===== src/rtl/regbank_pkg.sv =====
// Shared definitions for the sweep-cleared register bank: the sweep FSM state
// encoding, the all-zero data bit the sweep writes, and the address-width helper.
package regbank_pkg;

    typedef enum logic [0:0] {
        IDLE  = 1'b0,
        CLEAR = 1'b1
    } regbank_state_e;

    // Replicated to the data width wherever an entry is cleared or a read is blanked.
    localparam logic REGBANK_ZERO = 1'b0;

    // Address bits needed to index DEPTH entries (never less than one bit).
    function automatic int regbank_aw(input int depth);
        return (depth > 2) ? $clog2(depth) : 1;
    endfunction

endpackage


===== src/rtl/regbank_sweep_if.sv =====
// Bus bundle of the register bank: one write port, two read ports, and the
// clear request/busy pair. The master drives addresses, data and clr; the
// bank (slave) returns read data and busy.
interface regbank_sweep_if #(
    parameter int WIDTH = 8,
    parameter int AW    = 4
);
    logic             we3;
    logic [AW-1:0]    wa3;
    logic [WIDTH-1:0] wd3;
    logic [AW-1:0]    ra1;
    logic [AW-1:0]    ra2;
    logic             clr;
    logic [WIDTH-1:0] rd1;
    logic [WIDTH-1:0] rd2;
    logic             busy;

    modport master (
        output we3, wa3, wd3, ra1, ra2, clr,
        input  rd1, rd2, busy
    );

    modport slave (
        input  we3, wa3, wd3, ra1, ra2, clr,
        output rd1, rd2, busy
    );
endinterface


===== src/rtl/regbank_clr_fsm.sv =====
// Clear-sweep controller. Owns the IDLE/CLEAR state, the sweep counter and
// the registered busy flag, and hands the array one zero-write per cycle
// while a sweep runs. A clr seen during a sweep restarts it from entry 0.
module regbank_clr_fsm
    import regbank_pkg::*;
#(
    parameter int DEPTH = 16,
    parameter int AW    = regbank_aw(DEPTH)
) (
    input  logic          clk,
    input  logic          reset,
    input  logic          i_clr,
    output logic          o_busy,
    output logic          o_sweep_we,
    output logic [AW-1:0] o_sweep_addr
);
    localparam logic [0:0]    S_IDLE    = IDLE;
    localparam logic [0:0]    S_CLEAR   = CLEAR;
    localparam int            DEPTH_M1  = DEPTH - 1;
    localparam logic [AW-1:0] LAST_ADDR = DEPTH_M1[AW-1:0];

    logic [0:0]    r_state;
    logic [AW-1:0] r_cnt;
    logic          r_busy;

    // State, sweep counter and busy advance together on each rising edge.
    // NOTE: sequential state uses non-blocking assignments so every register
    // samples the pre-edge values, independent of statement order.
    always_ff @(posedge clk or posedge reset) begin
        if (reset) begin
            r_state <= S_CLEAR;
            r_cnt   <= '0;
            r_busy  <= 1'b1;
        end else begin
            case (r_state)
                S_CLEAR: begin
                    if (i_clr) begin
                        r_cnt <= '0;
                    end else if (r_cnt == LAST_ADDR) begin
                        r_state <= S_IDLE;
                        r_cnt   <= '0;
                        r_busy  <= 1'b0;
                    end else begin
                        r_cnt <= r_cnt + AW'(1);
                    end
                end
                default: begin
                    if (i_clr) begin
                        r_state <= S_CLEAR;
                        r_cnt   <= '0;
                        r_busy  <= 1'b1;
                    end
                end
            endcase
        end
    end

    // A restarting clr edge writes nothing; the entry at cnt 0 is written next edge.
    assign o_sweep_we   = (r_state == S_CLEAR) && !i_clr && !reset;
    assign o_sweep_addr = r_cnt;
    assign o_busy       = r_busy;

endmodule


===== src/rtl/regbank_sweep.sv =====
// Two-read/one-write register bank with a self-clearing sweep.
// WIDTH x DEPTH storage, optional hardwired-zero register 0 (ZERO_REG), and
// combinational reads that return 0 during reset and while a sweep runs.
// Optional build macro REGBANK_SWEEP_BYPASS_EN: in IDLE a legal write is
// forwarded to a read port addressing the same entry in the same cycle.
module regbank_sweep
    import regbank_pkg::*;
#(
    parameter int WIDTH    = 8,
    parameter int DEPTH    = 16,
    parameter int ZERO_REG = 1
) (
    input  logic            clk,
    input  logic            reset,
    regbank_sweep_if.slave  bus
);
    localparam int         AW      = regbank_aw(DEPTH);
    localparam logic [AW:0] DEPTH_W = DEPTH[AW:0];

    logic             w_busy;
    logic             w_sweep_we;
    logic [AW-1:0]    w_sweep_addr;
    logic             w_wa_valid;
    logic             w_wa_zero;
    logic             w_user_we;
    logic [WIDTH-1:0] w_rd1;
    logic [WIDTH-1:0] w_rd2;

    logic [WIDTH-1:0] r_mem [DEPTH];

    regbank_clr_fsm #(
        .DEPTH (DEPTH),
        .AW    (AW)
    ) u_clr_fsm (
        .clk          (clk),
        .reset        (reset),
        .i_clr        (bus.clr),
        .o_busy       (w_busy),
        .o_sweep_we   (w_sweep_we),
        .o_sweep_addr (w_sweep_addr)
    );

    // A user write lands only in IDLE, without a competing clr, inside the
    // array, and never on a hardwired-zero register 0.
    assign w_wa_valid = ({1'b0, bus.wa3} < DEPTH_W);
    assign w_wa_zero  = (ZERO_REG != 0) && (bus.wa3 == '0);
    assign w_user_we  = !reset && !w_busy && bus.we3 && !bus.clr && w_wa_valid && !w_wa_zero;

    // Storage: the sweep owns the write port while it runs, otherwise we3 does.
    // NOTE: the array has no reset branch; its contents are established by the
    // sweep, which keeps it mappable onto plain RAM/register-file cells.
    always_ff @(posedge clk) begin
        if (w_sweep_we) begin
            r_mem[w_sweep_addr] <= {WIDTH{REGBANK_ZERO}};
        end else if (w_user_we) begin
            r_mem[bus.wa3] <= bus.wd3;
        end
    end

    // Stored value seen by a read port, blanked during reset/sweep, for
    // out-of-range addresses, and for a hardwired-zero register 0.
    function automatic logic [WIDTH-1:0] read_port(input logic [AW-1:0] ra);
        logic [WIDTH-1:0] v;
        v = {WIDTH{REGBANK_ZERO}};
        if (!reset && !w_busy && ({1'b0, ra} < DEPTH_W) &&
            !((ZERO_REG != 0) && (ra == '0))) begin
            v = r_mem[ra];
        end
        return v;
    endfunction

    // Read port 1, with optional same-cycle forwarding of the accepted write.
    // NOTE: every branch-assigned combinational output gets a default first so
    // no path leaves it unassigned and no latch is inferred.
    always_comb begin
        w_rd1 = read_port(bus.ra1);
`ifdef REGBANK_SWEEP_BYPASS_EN
        if (w_user_we && (bus.ra1 == bus.wa3)) begin
            w_rd1 = bus.wd3;
        end
`endif
    end

    // Read port 2, same rules as port 1.
    always_comb begin
        w_rd2 = read_port(bus.ra2);
`ifdef REGBANK_SWEEP_BYPASS_EN
        if (w_user_we && (bus.ra2 == bus.wa3)) begin
            w_rd2 = bus.wd3;
        end
`endif
    end

    assign bus.rd1  = w_rd1;
    assign bus.rd2  = w_rd2;
    assign bus.busy = w_busy;

endmodule


===== src/flat_wrapper.sv =====
// flat-port wrapper written by rule: the top's interface ports become plain ports
module regbank_sweep_flat import regbank_pkg::*;
#(
    parameter int WIDTH    = 8,
    parameter int DEPTH    = 16,
    parameter int ZERO_REG = 1
)
  (clk, reset, bus_we3, bus_wa3, bus_wd3, bus_ra1, bus_ra2, bus_clr, bus_rd1, bus_rd2, bus_busy);
  regbank_sweep_if #(.WIDTH(WIDTH)) bus_i ();
  input  logic clk;
  input  logic reset;
  input wire logic [$bits(bus_i.we3)-1:0] bus_we3;
  input wire logic [$bits(bus_i.wa3)-1:0] bus_wa3;
  input wire logic [$bits(bus_i.wd3)-1:0] bus_wd3;
  input wire logic [$bits(bus_i.ra1)-1:0] bus_ra1;
  input wire logic [$bits(bus_i.ra2)-1:0] bus_ra2;
  input wire logic [$bits(bus_i.clr)-1:0] bus_clr;
  output wire logic [$bits(bus_i.rd1)-1:0] bus_rd1;
  output wire logic [$bits(bus_i.rd2)-1:0] bus_rd2;
  output wire logic [$bits(bus_i.busy)-1:0] bus_busy;
  assign bus_i.we3 = bus_we3;
  assign bus_i.wa3 = bus_wa3;
  assign bus_i.wd3 = bus_wd3;
  assign bus_i.ra1 = bus_ra1;
  assign bus_i.ra2 = bus_ra2;
  assign bus_i.clr = bus_clr;
  assign bus_rd1 = bus_i.rd1;
  assign bus_rd2 = bus_i.rd2;
  assign bus_busy = bus_i.busy;
  regbank_sweep #(.WIDTH(WIDTH), .DEPTH(DEPTH), .ZERO_REG(ZERO_REG)) u_core (.clk(clk), .reset(reset), .bus(bus_i));
endmodule

===== config.mk =====
export PLATFORM = ihp-sg13g2
export DESIGN_NAME = regbank_sweep_flat
export DESIGN_NICKNAME = d
export VERILOG_FILES = /design/src/rtl/regbank_pkg.sv /design/src/rtl/regbank_sweep_if.sv /design/src/rtl/regbank_clr_fsm.sv /design/src/rtl/regbank_sweep.sv /design/src/flat_wrapper.sv
export SDC_FILE = /design/constraint.sdc
export NUM_CORES = 1
export LEC_CHECK = 0
export BUFFER_PORTS_ARGS = -buffer_cell sg13g2_buf_2
export CAP_MARGIN = 20
export CORE_UTILIZATION = 50
export CTS_BUF_LIST = sg13g2_buf_8
export DETAILED_ROUTE_END_ITERATION = 8
export GPL_TIMING_DRIVEN = 0
export PLACE_DENSITY = 0.78
export SLEW_MARGIN = 20
export SYNTH_ARGS = -nofsm -noshare
export SYNTH_HDL_FRONTEND = slang
export SYNTH_SLANG_ARGS = --single-unit
export TNS_END_PERCENT = 1

===== constraint.sdc =====
create_clock -name clk -period 3.4 [get_ports clk]
set_input_delay 0.68 -clock clk [delete_from_list [all_inputs] [get_ports clk]]
set_output_delay 0.68 -clock clk [all_outputs]
set_load 0.02 [all_outputs]

==> impl_metrics.ini, run 1 <==
[pwr]
max-vdd-ir-drop_v = 0.00217
p_clk_share_pct = 39.9
pwr_density_cell_nw_per_um2 = 238
p_sw_share_pct = 16.4
switchingPower_w = 0.000655
p_leak_nw = 811
power_w = 0.00399
p_int_w = 0.00333
p_comb_share_pct = 6.2
pwr-share-seq_pct = 54.0

[clocking]
htree_levels = 5
numCtsBuffers = 49
clock-sinks = 134
cts_buffer_depth = 3
cts_setup_buffers = 0
root_buffer = buf_8
clkTransAtPathRegs_ns = 0.02
post_cts_resized = 0
cts_tree = built
clock_latency_ns = 0.30
hold_buffers = 0

[final_layout]
layout-drive-gt1-share_pct = 15.5
stdcell_area_sq_um = 16800
area_delta_synth_final_pct = 18.5
final_nets = 910
fin_cells = 890
diodes = 0

[timing]
setup_viol = 0
fin_crit_sh_pct = 87.3
drv_slew = 0
tightest_slew_ns = 0.462
fin_skew_ns = 0.00481
max-slew-margin-rel_pct = 81.6
fin_tns_setup_ns = 0
final_hold_viol_count = 0
drv_fanout = 1
period_needed_ns = 2.97
max_freq_mhz = 337
rsz0062_at_grt = no

[hold_path]
min_path_type = reg -> reg
hold_path_depth = 1

[critical_path]
crit_path_top_delay_cell = buf_1
max_stage_delay_ns = 0.39
worstSetupEndpointType = output pin
crit_buf_inv = 4
cp-start-kind = input port
crit_family = buffers and inverters
crit_cells = 8
path_class = in -> out
worst_ep_required_time_ns = 2.72
arrival_ns = 2.29
cp_cell_sequence = buf_1 -> buf_2 -> buf_1 -> mux4_1 -> mux2_1 -> nand2_1 -> o21ai_1 -> buf_2
rr_worst_depth = 10
path_max_fanout = 8

[yosys]
ys_seq_area_share_pct = 46.4
netlist_instances = 645
synth_top_cell_area_share_pct = 46.4
synth_area_sq_um = 14100
yosys.area.top_type = dfrbpq_1
synth.distinct_cells = 33
yosysWarnings = 1
syn_area_per_cell_sq_um = 21.9
synthFlopType = dfrbpq_1
ys_seq_elements = 134
netlist_top_cells_area = dfrbpq_1 46%, mux4_1 17%, mux2_1 14%

[floorplanning]
taps = 0
fp-row-count = 44
pin_count = 41
start_util_pct = 50.7
fp.dieW_um = 203
die_area_sq_um = 41300
dieHeight_um = 203
coreArea_sq_um = 27900

[global_route]
grt_pass1_wl_um = 44400
grt_max_degree = 17
antenna_found_initial = 0
grt_pass1_vias = 5828
grt_overflow = 0
grt_usage_pct = 9.79

[routing]
drc = 0
wl_um = 29700
routedWlPerCell_um = 33.4
viasPerCell = 6.27
postRouteAntennaNets = 0
drt-initial-drc-count = 396
firstDrtPassIters = 5
vias = 5584

[place]
place_area_sq_um = 15600
gp_congestion = 0.490
port_buffers = 30
placed_cells = 835
dp_hpwl_um = 22600

[run]
drv_cap = 0

[status]
violations = fanout limit
status = complete, but fails checks
==> final cells by class <==
type                       instances  area (sq um)
clock buffer                      49          1160
sequential                       134          6560
timing repair buffer              63           512
fill                            1365         11100
clock inverter                     6          32.7
inverter                          22           120
tie                              128           929
buffer                            70           806
multi-input combinational        418          6640
==> kinds of logic after synthesis <==
group,synth area share [%]
muxes,31.6
and+or+nand+nor,9.86
other,0.0513
xor gates and xnor gates,0.308
DFF,46.4
buffers and inverters,6.55
AOI/OAI and AO/OA,5.16
==> metal layers <==
metal | wire length [um] | track usage (%) | up-vias | part of all wire (%)
Metal5 | 55 | 0 | - | 0.19
Metal4 | 1320 | 0.444 | 4 | 4.5
Metal3 | 12900 | 15.2 | 171 | 43
Metal2 | 15400 | 24.7 | 2577 | 52
Metal1 | - | - | 2832 | -
==> Yosys cell counts, types with 3 or more instances <==
| master | n |
|---|---|
| dfrbpq_1 | 134 |
| mux2_1 | 112 |
| mux4_1 | 64 |
| nand2_1 | 60 |
| o21ai_1 | 49 |
| buf_2 | 34 |
| and2_1 | 26 |
| a21oi_1 | 22 |
| buf_1 | 22 |
| inv_1 | 22 |
| nor2b_1 | 20 |
| nor2_1 | 18 |
| nand2b_1 | 9 |
| buf_8 | 8 |
| a22oi_1 | 4 |
| buf_4 | 4 |
| nor3_1 | 4 |
| nor3_2 | 4 |
| or2_1 | 4 |
| or3_1 | 3 |
| or3_2 | 3 |
==> cells in the final DEF, fill, tap and decap left out, types with 9 or more instances in the layout <==
cell      count
nor2_1       18
mux4_1       64
a21oi_1      22
buf_1        55
nand2b_1      9
inv_1        28
nand2_1      60
and2_1       26
buf_2        64
dfrbpq_1    134
mux2_1      112
buf_8        57
tiehi       128
o21ai_1      49
nor2b_1      20
==> power by group through the flow <==
| stage | clock network, W | registers, W | logic (W) |
|---|---|---|---|
| floorplan | 0 | 0.00216 | 0.000187 |
| global placement | 0 | 0.00217 | 0.000232 |
| detailed placement | 0 | 0.00217 | 0.000241 |
| CTS | 0.00159 | 0.00215 | 0.000242 |
| global route | 0.00167 | 0.00215 | 0.000262 |
| finish | 0.00159 | 0.00215 | 0.000246 |
==> worst register-to-register path, delay by kind of cell (launching register included) <==
| kind | cells | stage delay (ns) |
|---|---|---|
| buffers and inverters | 6 | 0.93 |
| DFF | 1 | 0.21 |
| muxes | 1 | 0.16 |
| and+or+nand+nor | 3 | 0.39 |
==> per-stage QoR <==
stage	setup WS (ns)	util, %	hold WS [ns]
finish	0.430	60.1	0.290
global route	0.342	60.1	0.297
CTS	0.416	60.1	0.287
detailed placement	0.429	55.9	0.280
global placement	0.671	55.0	0.274
floorplan	1.06	-	0.264
==> sequential cells by signal (all words and copies together) (netlist names) <==
register                       flops
u_core.u_clr_fsm.o_busy            1
u_core.u_clr_fsm.r_state           1
u_core.r_mem                     128
u_core.u_clr_fsm.o_sweep_addr      4
==> final timing paths <==
path / from / end / slack (ns)
hold reg to reg: u_core.r_mem[0][7]$_DFFE_PP_ / u_core.r_mem[0][7]$_DFFE_PP_ / 0.29
max in group asynchronous: reset / u_core.u_clr_fsm.o_sweep_addr[1]$_DFFE_PP0P_ / 2.63
hold / removal: u_core.r_mem[0][7]$_DFFE_PP_ / u_core.r_mem[0][7]$_DFFE_PP_ / 0.29
min in group asynchronous: reset / u_core.u_clr_fsm.o_sweep_addr[3]$_DFFE_PP0P_ / 0.74
setup / recovery: bus_ra2[2] / bus_rd2[2] / 0.43
setup reg to reg: u_core.u_clr_fsm.r_state$_DFF_PP1_ / u_core.r_mem[15][3]$_DFFE_PP_ / 1.60
(Power assumes the default switching activity.)
==> inputs of run 2 (changes only) <==
CORE_UTILIZATION = 60   (was 50)
PLACE_DENSITY = 0.9   (was 0.78)
==> run 2 against run 1 <==
- the run still ends with fanout limit unresolved
- setup slack better by 0.0079 ns
- hold slack better by 0.0080 ns
- fmax up 0.27%
- wire length grew 12%
- core utilization up 12 points
- cell area is the same
- sequential cell count did not move
- final cell count unchanged
- combinational power is 3% higher
- sequential power about the same
- first-iteration DRC count increased by 60%
- die area down 14%
- critical path type unchanged
- critical endpoint is now bus_rd2[1]
- largest cell class unchanged
- highest routed layer unchanged
==> impl_metrics.ini, run 2 (synthesis gave the netlist of run 1 again) <==
[timing]
drv_slew = 0
max-slew-margin-rel_pct = 81.4
drv_fanout = 1
max_freq_mhz = 338
period_needed_ns = 2.96
final_hold_viol_count = 0
setup_slack_ns = 0.438
fin_skew_ns = 0.00949
rsz0062_at_grt = no
fin_tns_setup_ns = 0
setup_viol = 0
tightest_slew_ns = 0.467
fin_crit_sh_pct = 87.1

[pwr]
switchingPower_w = 0.000678
power_w = 0.00401
p_int_w = 0.00333
p_leak_nw = 545
p_sw_share_pct = 16.9
pwr_density_cell_nw_per_um2 = 239
p_clk_share_pct = 39.9
p_comb_share_pct = 6.3
pwr-share-seq_pct = 53.7
max-vdd-ir-drop_v = 0.00378

[critical_path]
regToRegSetupSlack_ns = 1.62
cp_cell_sequence = buf_1 -> buf_2 -> buf_1 -> mux4_1 -> mux2_1 -> nand2_1 -> o21ai_1 -> buf_2
path_max_fanout = 8
path_class = in -> out
worst_ep_required_time_ns = 2.72
crit_family = buffers and inverters
cp-start-kind = input port
crit_buf_inv = 4
arrival_ns = 2.28
worstSetupEndpointType = output pin
crit_path_top_delay_cell = buf_1
max_stage_delay_ns = 0.39

[routing]
wl_um = 33200
viasPerCell = 7.04
drt-initial-drc-count = 632
postRouteAntennaNets = 0
routedWlPerCell_um = 37.3
drc = 0
firstDrtPassIters = 4
vias = 6268

[final_layout]
final_nets = 910
diodes = 0
layout-drive-gt1-share_pct = 15.5
largest_reg_flops = 128
multi_input_area_sq_um = 6640
seqCellArea_sq_um = 6560
largest-register = u_core.r_mem
layout_commonest_cell = dfrbpq_1
area_delta_synth_final_pct = 18.5
layout_common_cells = 134 x dfrbpq_1, 128 x tiehi, 112 x mux2_1
fillerInstances = 840

[global_route]
grt_pass1_vias = 6393
grt_max_degree = 17
grt_overflow = 0
grt_pass1_wl_um = 49800
antenna_found_initial = 0
grt_usage_pct = 12.6

[clocking]
cts_buffer_depth = 3
htree_levels = 5
numCtsBuffers = 49
root_buffer = buf_8
clkTransAtPathRegs_ns = 0.02
post_cts_resized = 0
cts_tree = built
clock-sinks = 134
hold_buffers = 0
cts_setup_buffers = 0
clock_latency_ns = 0.30

[run]
drv_cap = 0

[place]
gp_congestion = 0.497
dp_hpwl_um = 23900
preCtsSetupSlack_ns = 0.473
port_buffers = 30

[floorplanning]
taps = 0
dieHeight_um = 188
die_area_sq_um = 35500
coreArea_sq_um = 23200
fp-row-count = 40
start_util_pct = 61.1
fp.dieW_um = 188
pin_count = 41

[hold_path]
min_path_type = reg -> reg

[status]
violations = fanout limit
status = complete, but fails checks
==> run 2: worst paths after layout <==
check,start,to,depth (start not counted)
setup reg to reg,u_core.u_clr_fsm.r_state$_DFF_PP1_,u_core.r_mem[9][3]$_DFFE_PP_,10
setup / recovery,bus_ra2[2],bus_rd2[1],8
min in group asynchronous,reset,u_core.u_clr_fsm.o_sweep_addr[0]$_DFFE_PP0P_,2
max in group asynchronous,reset,u_core.u_clr_fsm.o_sweep_addr[2]$_DFFE_PP0P_,2
hold reg to reg,u_core.r_mem[0][7]$_DFFE_PP_,u_core.r_mem[0][7]$_DFFE_PP_,1
hold / removal,u_core.r_mem[0][7]$_DFFE_PP_,u_core.r_mem[0][7]$_DFFE_PP_,1
==> run 2: final cells by class <==
cell class	instances	share of cell area (%)
multi-input cells	418	39.6
repair buffers	63	3.05
clock buffers	49	6.90
tie cells	128	5.54
plain buffers	70	4.81
clock inverters	6	0.195
inverters	22	0.715
flip-flops and latches	134	39.2
==> run 2: power by group through the flow <==
stage	Combinational (W)	Clock, W	Sequential (W)
2_1_floorplan	0.000187	0	0.00216
3_3_place_gp	0.000230	0	0.00217
3_5_place_dp	0.000242	0	0.00217
4_1_cts	0.000245	0.00158	0.00215
5_1_grt	0.000267	0.00166	0.00215
6_report	0.000254	0.00160	0.00215
==> run 2: per-layer routing <==
| metal | global-route usage, % | wire (um) | up-vias |
|---|---|---|---|
| Metal1 | - | - | 2837 |
| Metal2 | 33.1 | 16700 | 3008 |
| Metal5 | 0.0587 | 99 | - |
| Metal4 | 1.95 | 3360 | 13 |
| Metal3 | 17.4 | 13100 | 410 |
==> run 2: worst reg2reg max path, stage by stage, from the launching register on <==
cell and delay, ns:
dfrbpq_1 0.21, buf_16 0.09, nand3b_1 0.09, buf_4 0.10
nor3_2 0.12, buf_1 0.23, and2_1 0.15, buf_2 0.11
buf_2 0.13, buf_1 0.25, mux2_1 0.18
==> run 2: through the flow <==
| step | cell area [sq um] | utilization [%] | std cells | hold WS [ns] |
|---|---|---|---|---|
| global route | 16800 | 72.4 | 890 | 0.302 |
| finish | 16800 | 72.4 | 890 | 0.298 |
| CTS | 16800 | 72.4 | 890 | 0.295 |
| floorplan | 15100 | - | 772 | 0.264 |
| detailed placement | 15600 | 67.2 | 835 | 0.279 |
| global placement | 15300 | 66.2 | 802 | 0.273 |
==> inputs of run 3 (changes only) <==
ABC_AREA = 1   (was unset)
PLACE_DENSITY = 0.89   (was 0.9)
clock period = 3.3 ns   (was 3.4 ns; I/O delays follow)
==> run 3 against run 2 <==
- the run still ends with fanout limit unresolved
- first-iteration DRC count grew 56%
- hold slack lost 0.013 ns
- core utilization grew 0.67 points
- critical endpoint is now bus_rd1[6]
==> impl_metrics.ini, run 3 <==
[yosys]
syn_area_per_cell_sq_um = 13.6
ys_seq_area_share_pct = 44.7
netlist_instances = 1080
synth_area_sq_um = 14700
netlist_top_cells_area = dfrbpq_1 45%, nand2_1 13%, a21oi_1 9.7%
yosysMostFrequentCell = nand2_1
synth_top_cell_area_share_pct = 44.7
synth.distinct_cells = 26
synthFlopType = dfrbpq_1
ys_seq_elements = 134
yosysWarnings = 1
synth_common_cells = 263 x nand2_1, 157 x a21oi_1, 134 x dfrbpq_1
yosys.area.top_type = dfrbpq_1

[final_layout]
layout_commonest_cell = nand2_1
largest-register = u_core.r_mem
diodes = 0
layout-drive-gt1-share_pct = 12.3
area_delta_synth_final_pct = 20.3
layout_common_cells = 263 x nand2_1, 157 x a21oi_1, 134 x dfrbpq_1
final_nets = 1394
largest_reg_flops = 128
seqCellArea_sq_um = 6560
stdcell_area_sq_um = 17700
finalCoreUtilization_pct = 73.0
fillerInstances = 1134
multi_input_area_sq_um = 6720

[critical_path]
worstSetupEndpointType = output pin
rr_worst_depth = 14
path_class = in -> out
arrival_ns = 2.29
worst_ep_required_time_ns = 2.64
path_max_fanout = 8
cp-start-kind = input port

[routing]
drc = 0
routedWlPerCell_um = 29.7
postRouteAntennaNets = 0
firstDrtPassIters = 5
vias = 9182
drt-initial-drc-count = 983
wl_um = 40700
viasPerCell = 6.68

[place]
gp_congestion = 0.645
dp_hpwl_um = 31200
port_buffers = 34
place_area_sq_um = 16500

[clocking]
clock-sinks = 134
hold_buffers = 0
clkTransAtPathRegs_ns = 0.02
cts_tree = built
htree_levels = 5
cts_buffer_depth = 3
numCtsBuffers = 49
cts_setup_buffers = 0
clock_latency_ns = 0.31
post_cts_resized = 0
root_buffer = buf_8

[timing]
rsz0062_at_grt = no
max_freq_mhz = 339
fin_crit_sh_pct = 89.3
fin_skew_ns = 0.00622
setup_viol = 0
period_needed_ns = 2.95
drv_slew = 0
tightest_slew_ns = 0.380
final_hold_viol_count = 0
fin_tns_setup_ns = 0
max-slew-margin-rel_pct = 84.8
drv_fanout = 1

[global_route]
grt_overflow = 0
antenna_found_initial = 0
grt_max_degree = 17
grt_pass1_vias = 8485
grt_pass1_wl_um = 60500
grt_usage_pct = 14.9

[status]
violations = fanout limit
status = complete, but fails checks

[pwr]
p_leak_nw = 508
pwr_density_cell_nw_per_um2 = 244
max-vdd-ir-drop_v = 0.00428

[floorplanning]
start_util_pct = 60.7
coreArea_sq_um = 24200
taps = 0
dieHeight_um = 191
pin_count = 41
fp.dieW_um = 191
fp-row-count = 41
die_area_sq_um = 36600

[hold_path]
hold_path_depth = 2
min_path_type = reg -> reg

[run]
drv_cap = 0
[run 3: logic make-up (layout without fill, tap and decap cells)]
logic type | after synthesis | after routing | synth area share, %
simple gates | 480 | 480 | 26.4
compound gates | 306 | 306 | 19.5
buf+inv | 159 | 326 | 9.40
flops | 134 | 134 | 44.7
other cells | 1 | 128 | 0.0495
[run 3: layout make-up]
class,count,share of cell area (%)
Multi-Input combinational cell,786,38.1
Clock buffer,49,6.54
Clock inverter,6,0.185
Buffer,90,5.61
Inverter,69,2.20
Tie cell,128,5.26
Sequential cell,134,37.2
Timing Repair Buffer,112,4.95
[run 3: worst paths after layout]
check                                                                     to                          startpoint  slack (ns)
worst min-delay path                            u_core.r_mem[7][2]$_DFFE_PP_        u_core.r_mem[7][2]$_DFFE_PP_        0.29
worst min register to register                  u_core.r_mem[7][2]$_DFFE_PP_        u_core.r_mem[7][2]$_DFFE_PP_        0.29
worst max-delay path                                              bus_rd1[6]                          bus_ra1[0]        0.35
worst max register to register                  u_core.r_mem[4][5]$_DFFE_PP_  u_core.u_clr_fsm.r_state$_DFF_PP1_        1.16
min in group asynchronous       u_core.u_clr_fsm.o_sweep_addr[2]$_DFFE_PP0P_                               reset        0.59
max in group asynchronous       u_core.u_clr_fsm.o_sweep_addr[3]$_DFFE_PP0P_                               reset        2.69
[run 3: worst max-delay path, cell delays in order]
cell and delay (ns):
buf_2 0.10, inv_2 0.04, buf_1 0.14, nor2_1 0.24, buf_2 0.18, buf_1 0.25, o21ai_1 0.12, a21oi_1 0.08
or2_1 0.08, o21ai_1 0.07, a21oi_1 0.16, buf_2 0.15
[run 3: where the power goes]
part / internal [W] / total (W) / switching, W
Combinational: 0.000143 / 0.000431 / 0.000287
Sequential: 0.00222 / 0.00223 / 0.0000114
Clock: 0.00109 / 0.00164 / 0.000554
[run 3: metal layers]
metal   global-route usage (%)  wire length, um
Metal5                   0.473              881
Metal4                    2.90             6550
Metal3                    23.2            17300
Metal2                    34.6            16000
[run 3: through the flow]
stage          instances  hold slack (ns)  power (W)  worst slack (ns)
6_report            1374            0.286    0.00431             0.353
5_1_grt             1374            0.291    0.00441             0.310
4_1_cts             1374            0.288    0.00429             0.441
3_5_place_dp        1319            0.281    0.00266             0.443
3_3_place_gp        1241            0.276    0.00261             0.648
2_1_floorplan       1207            0.266    0.00251              1.10
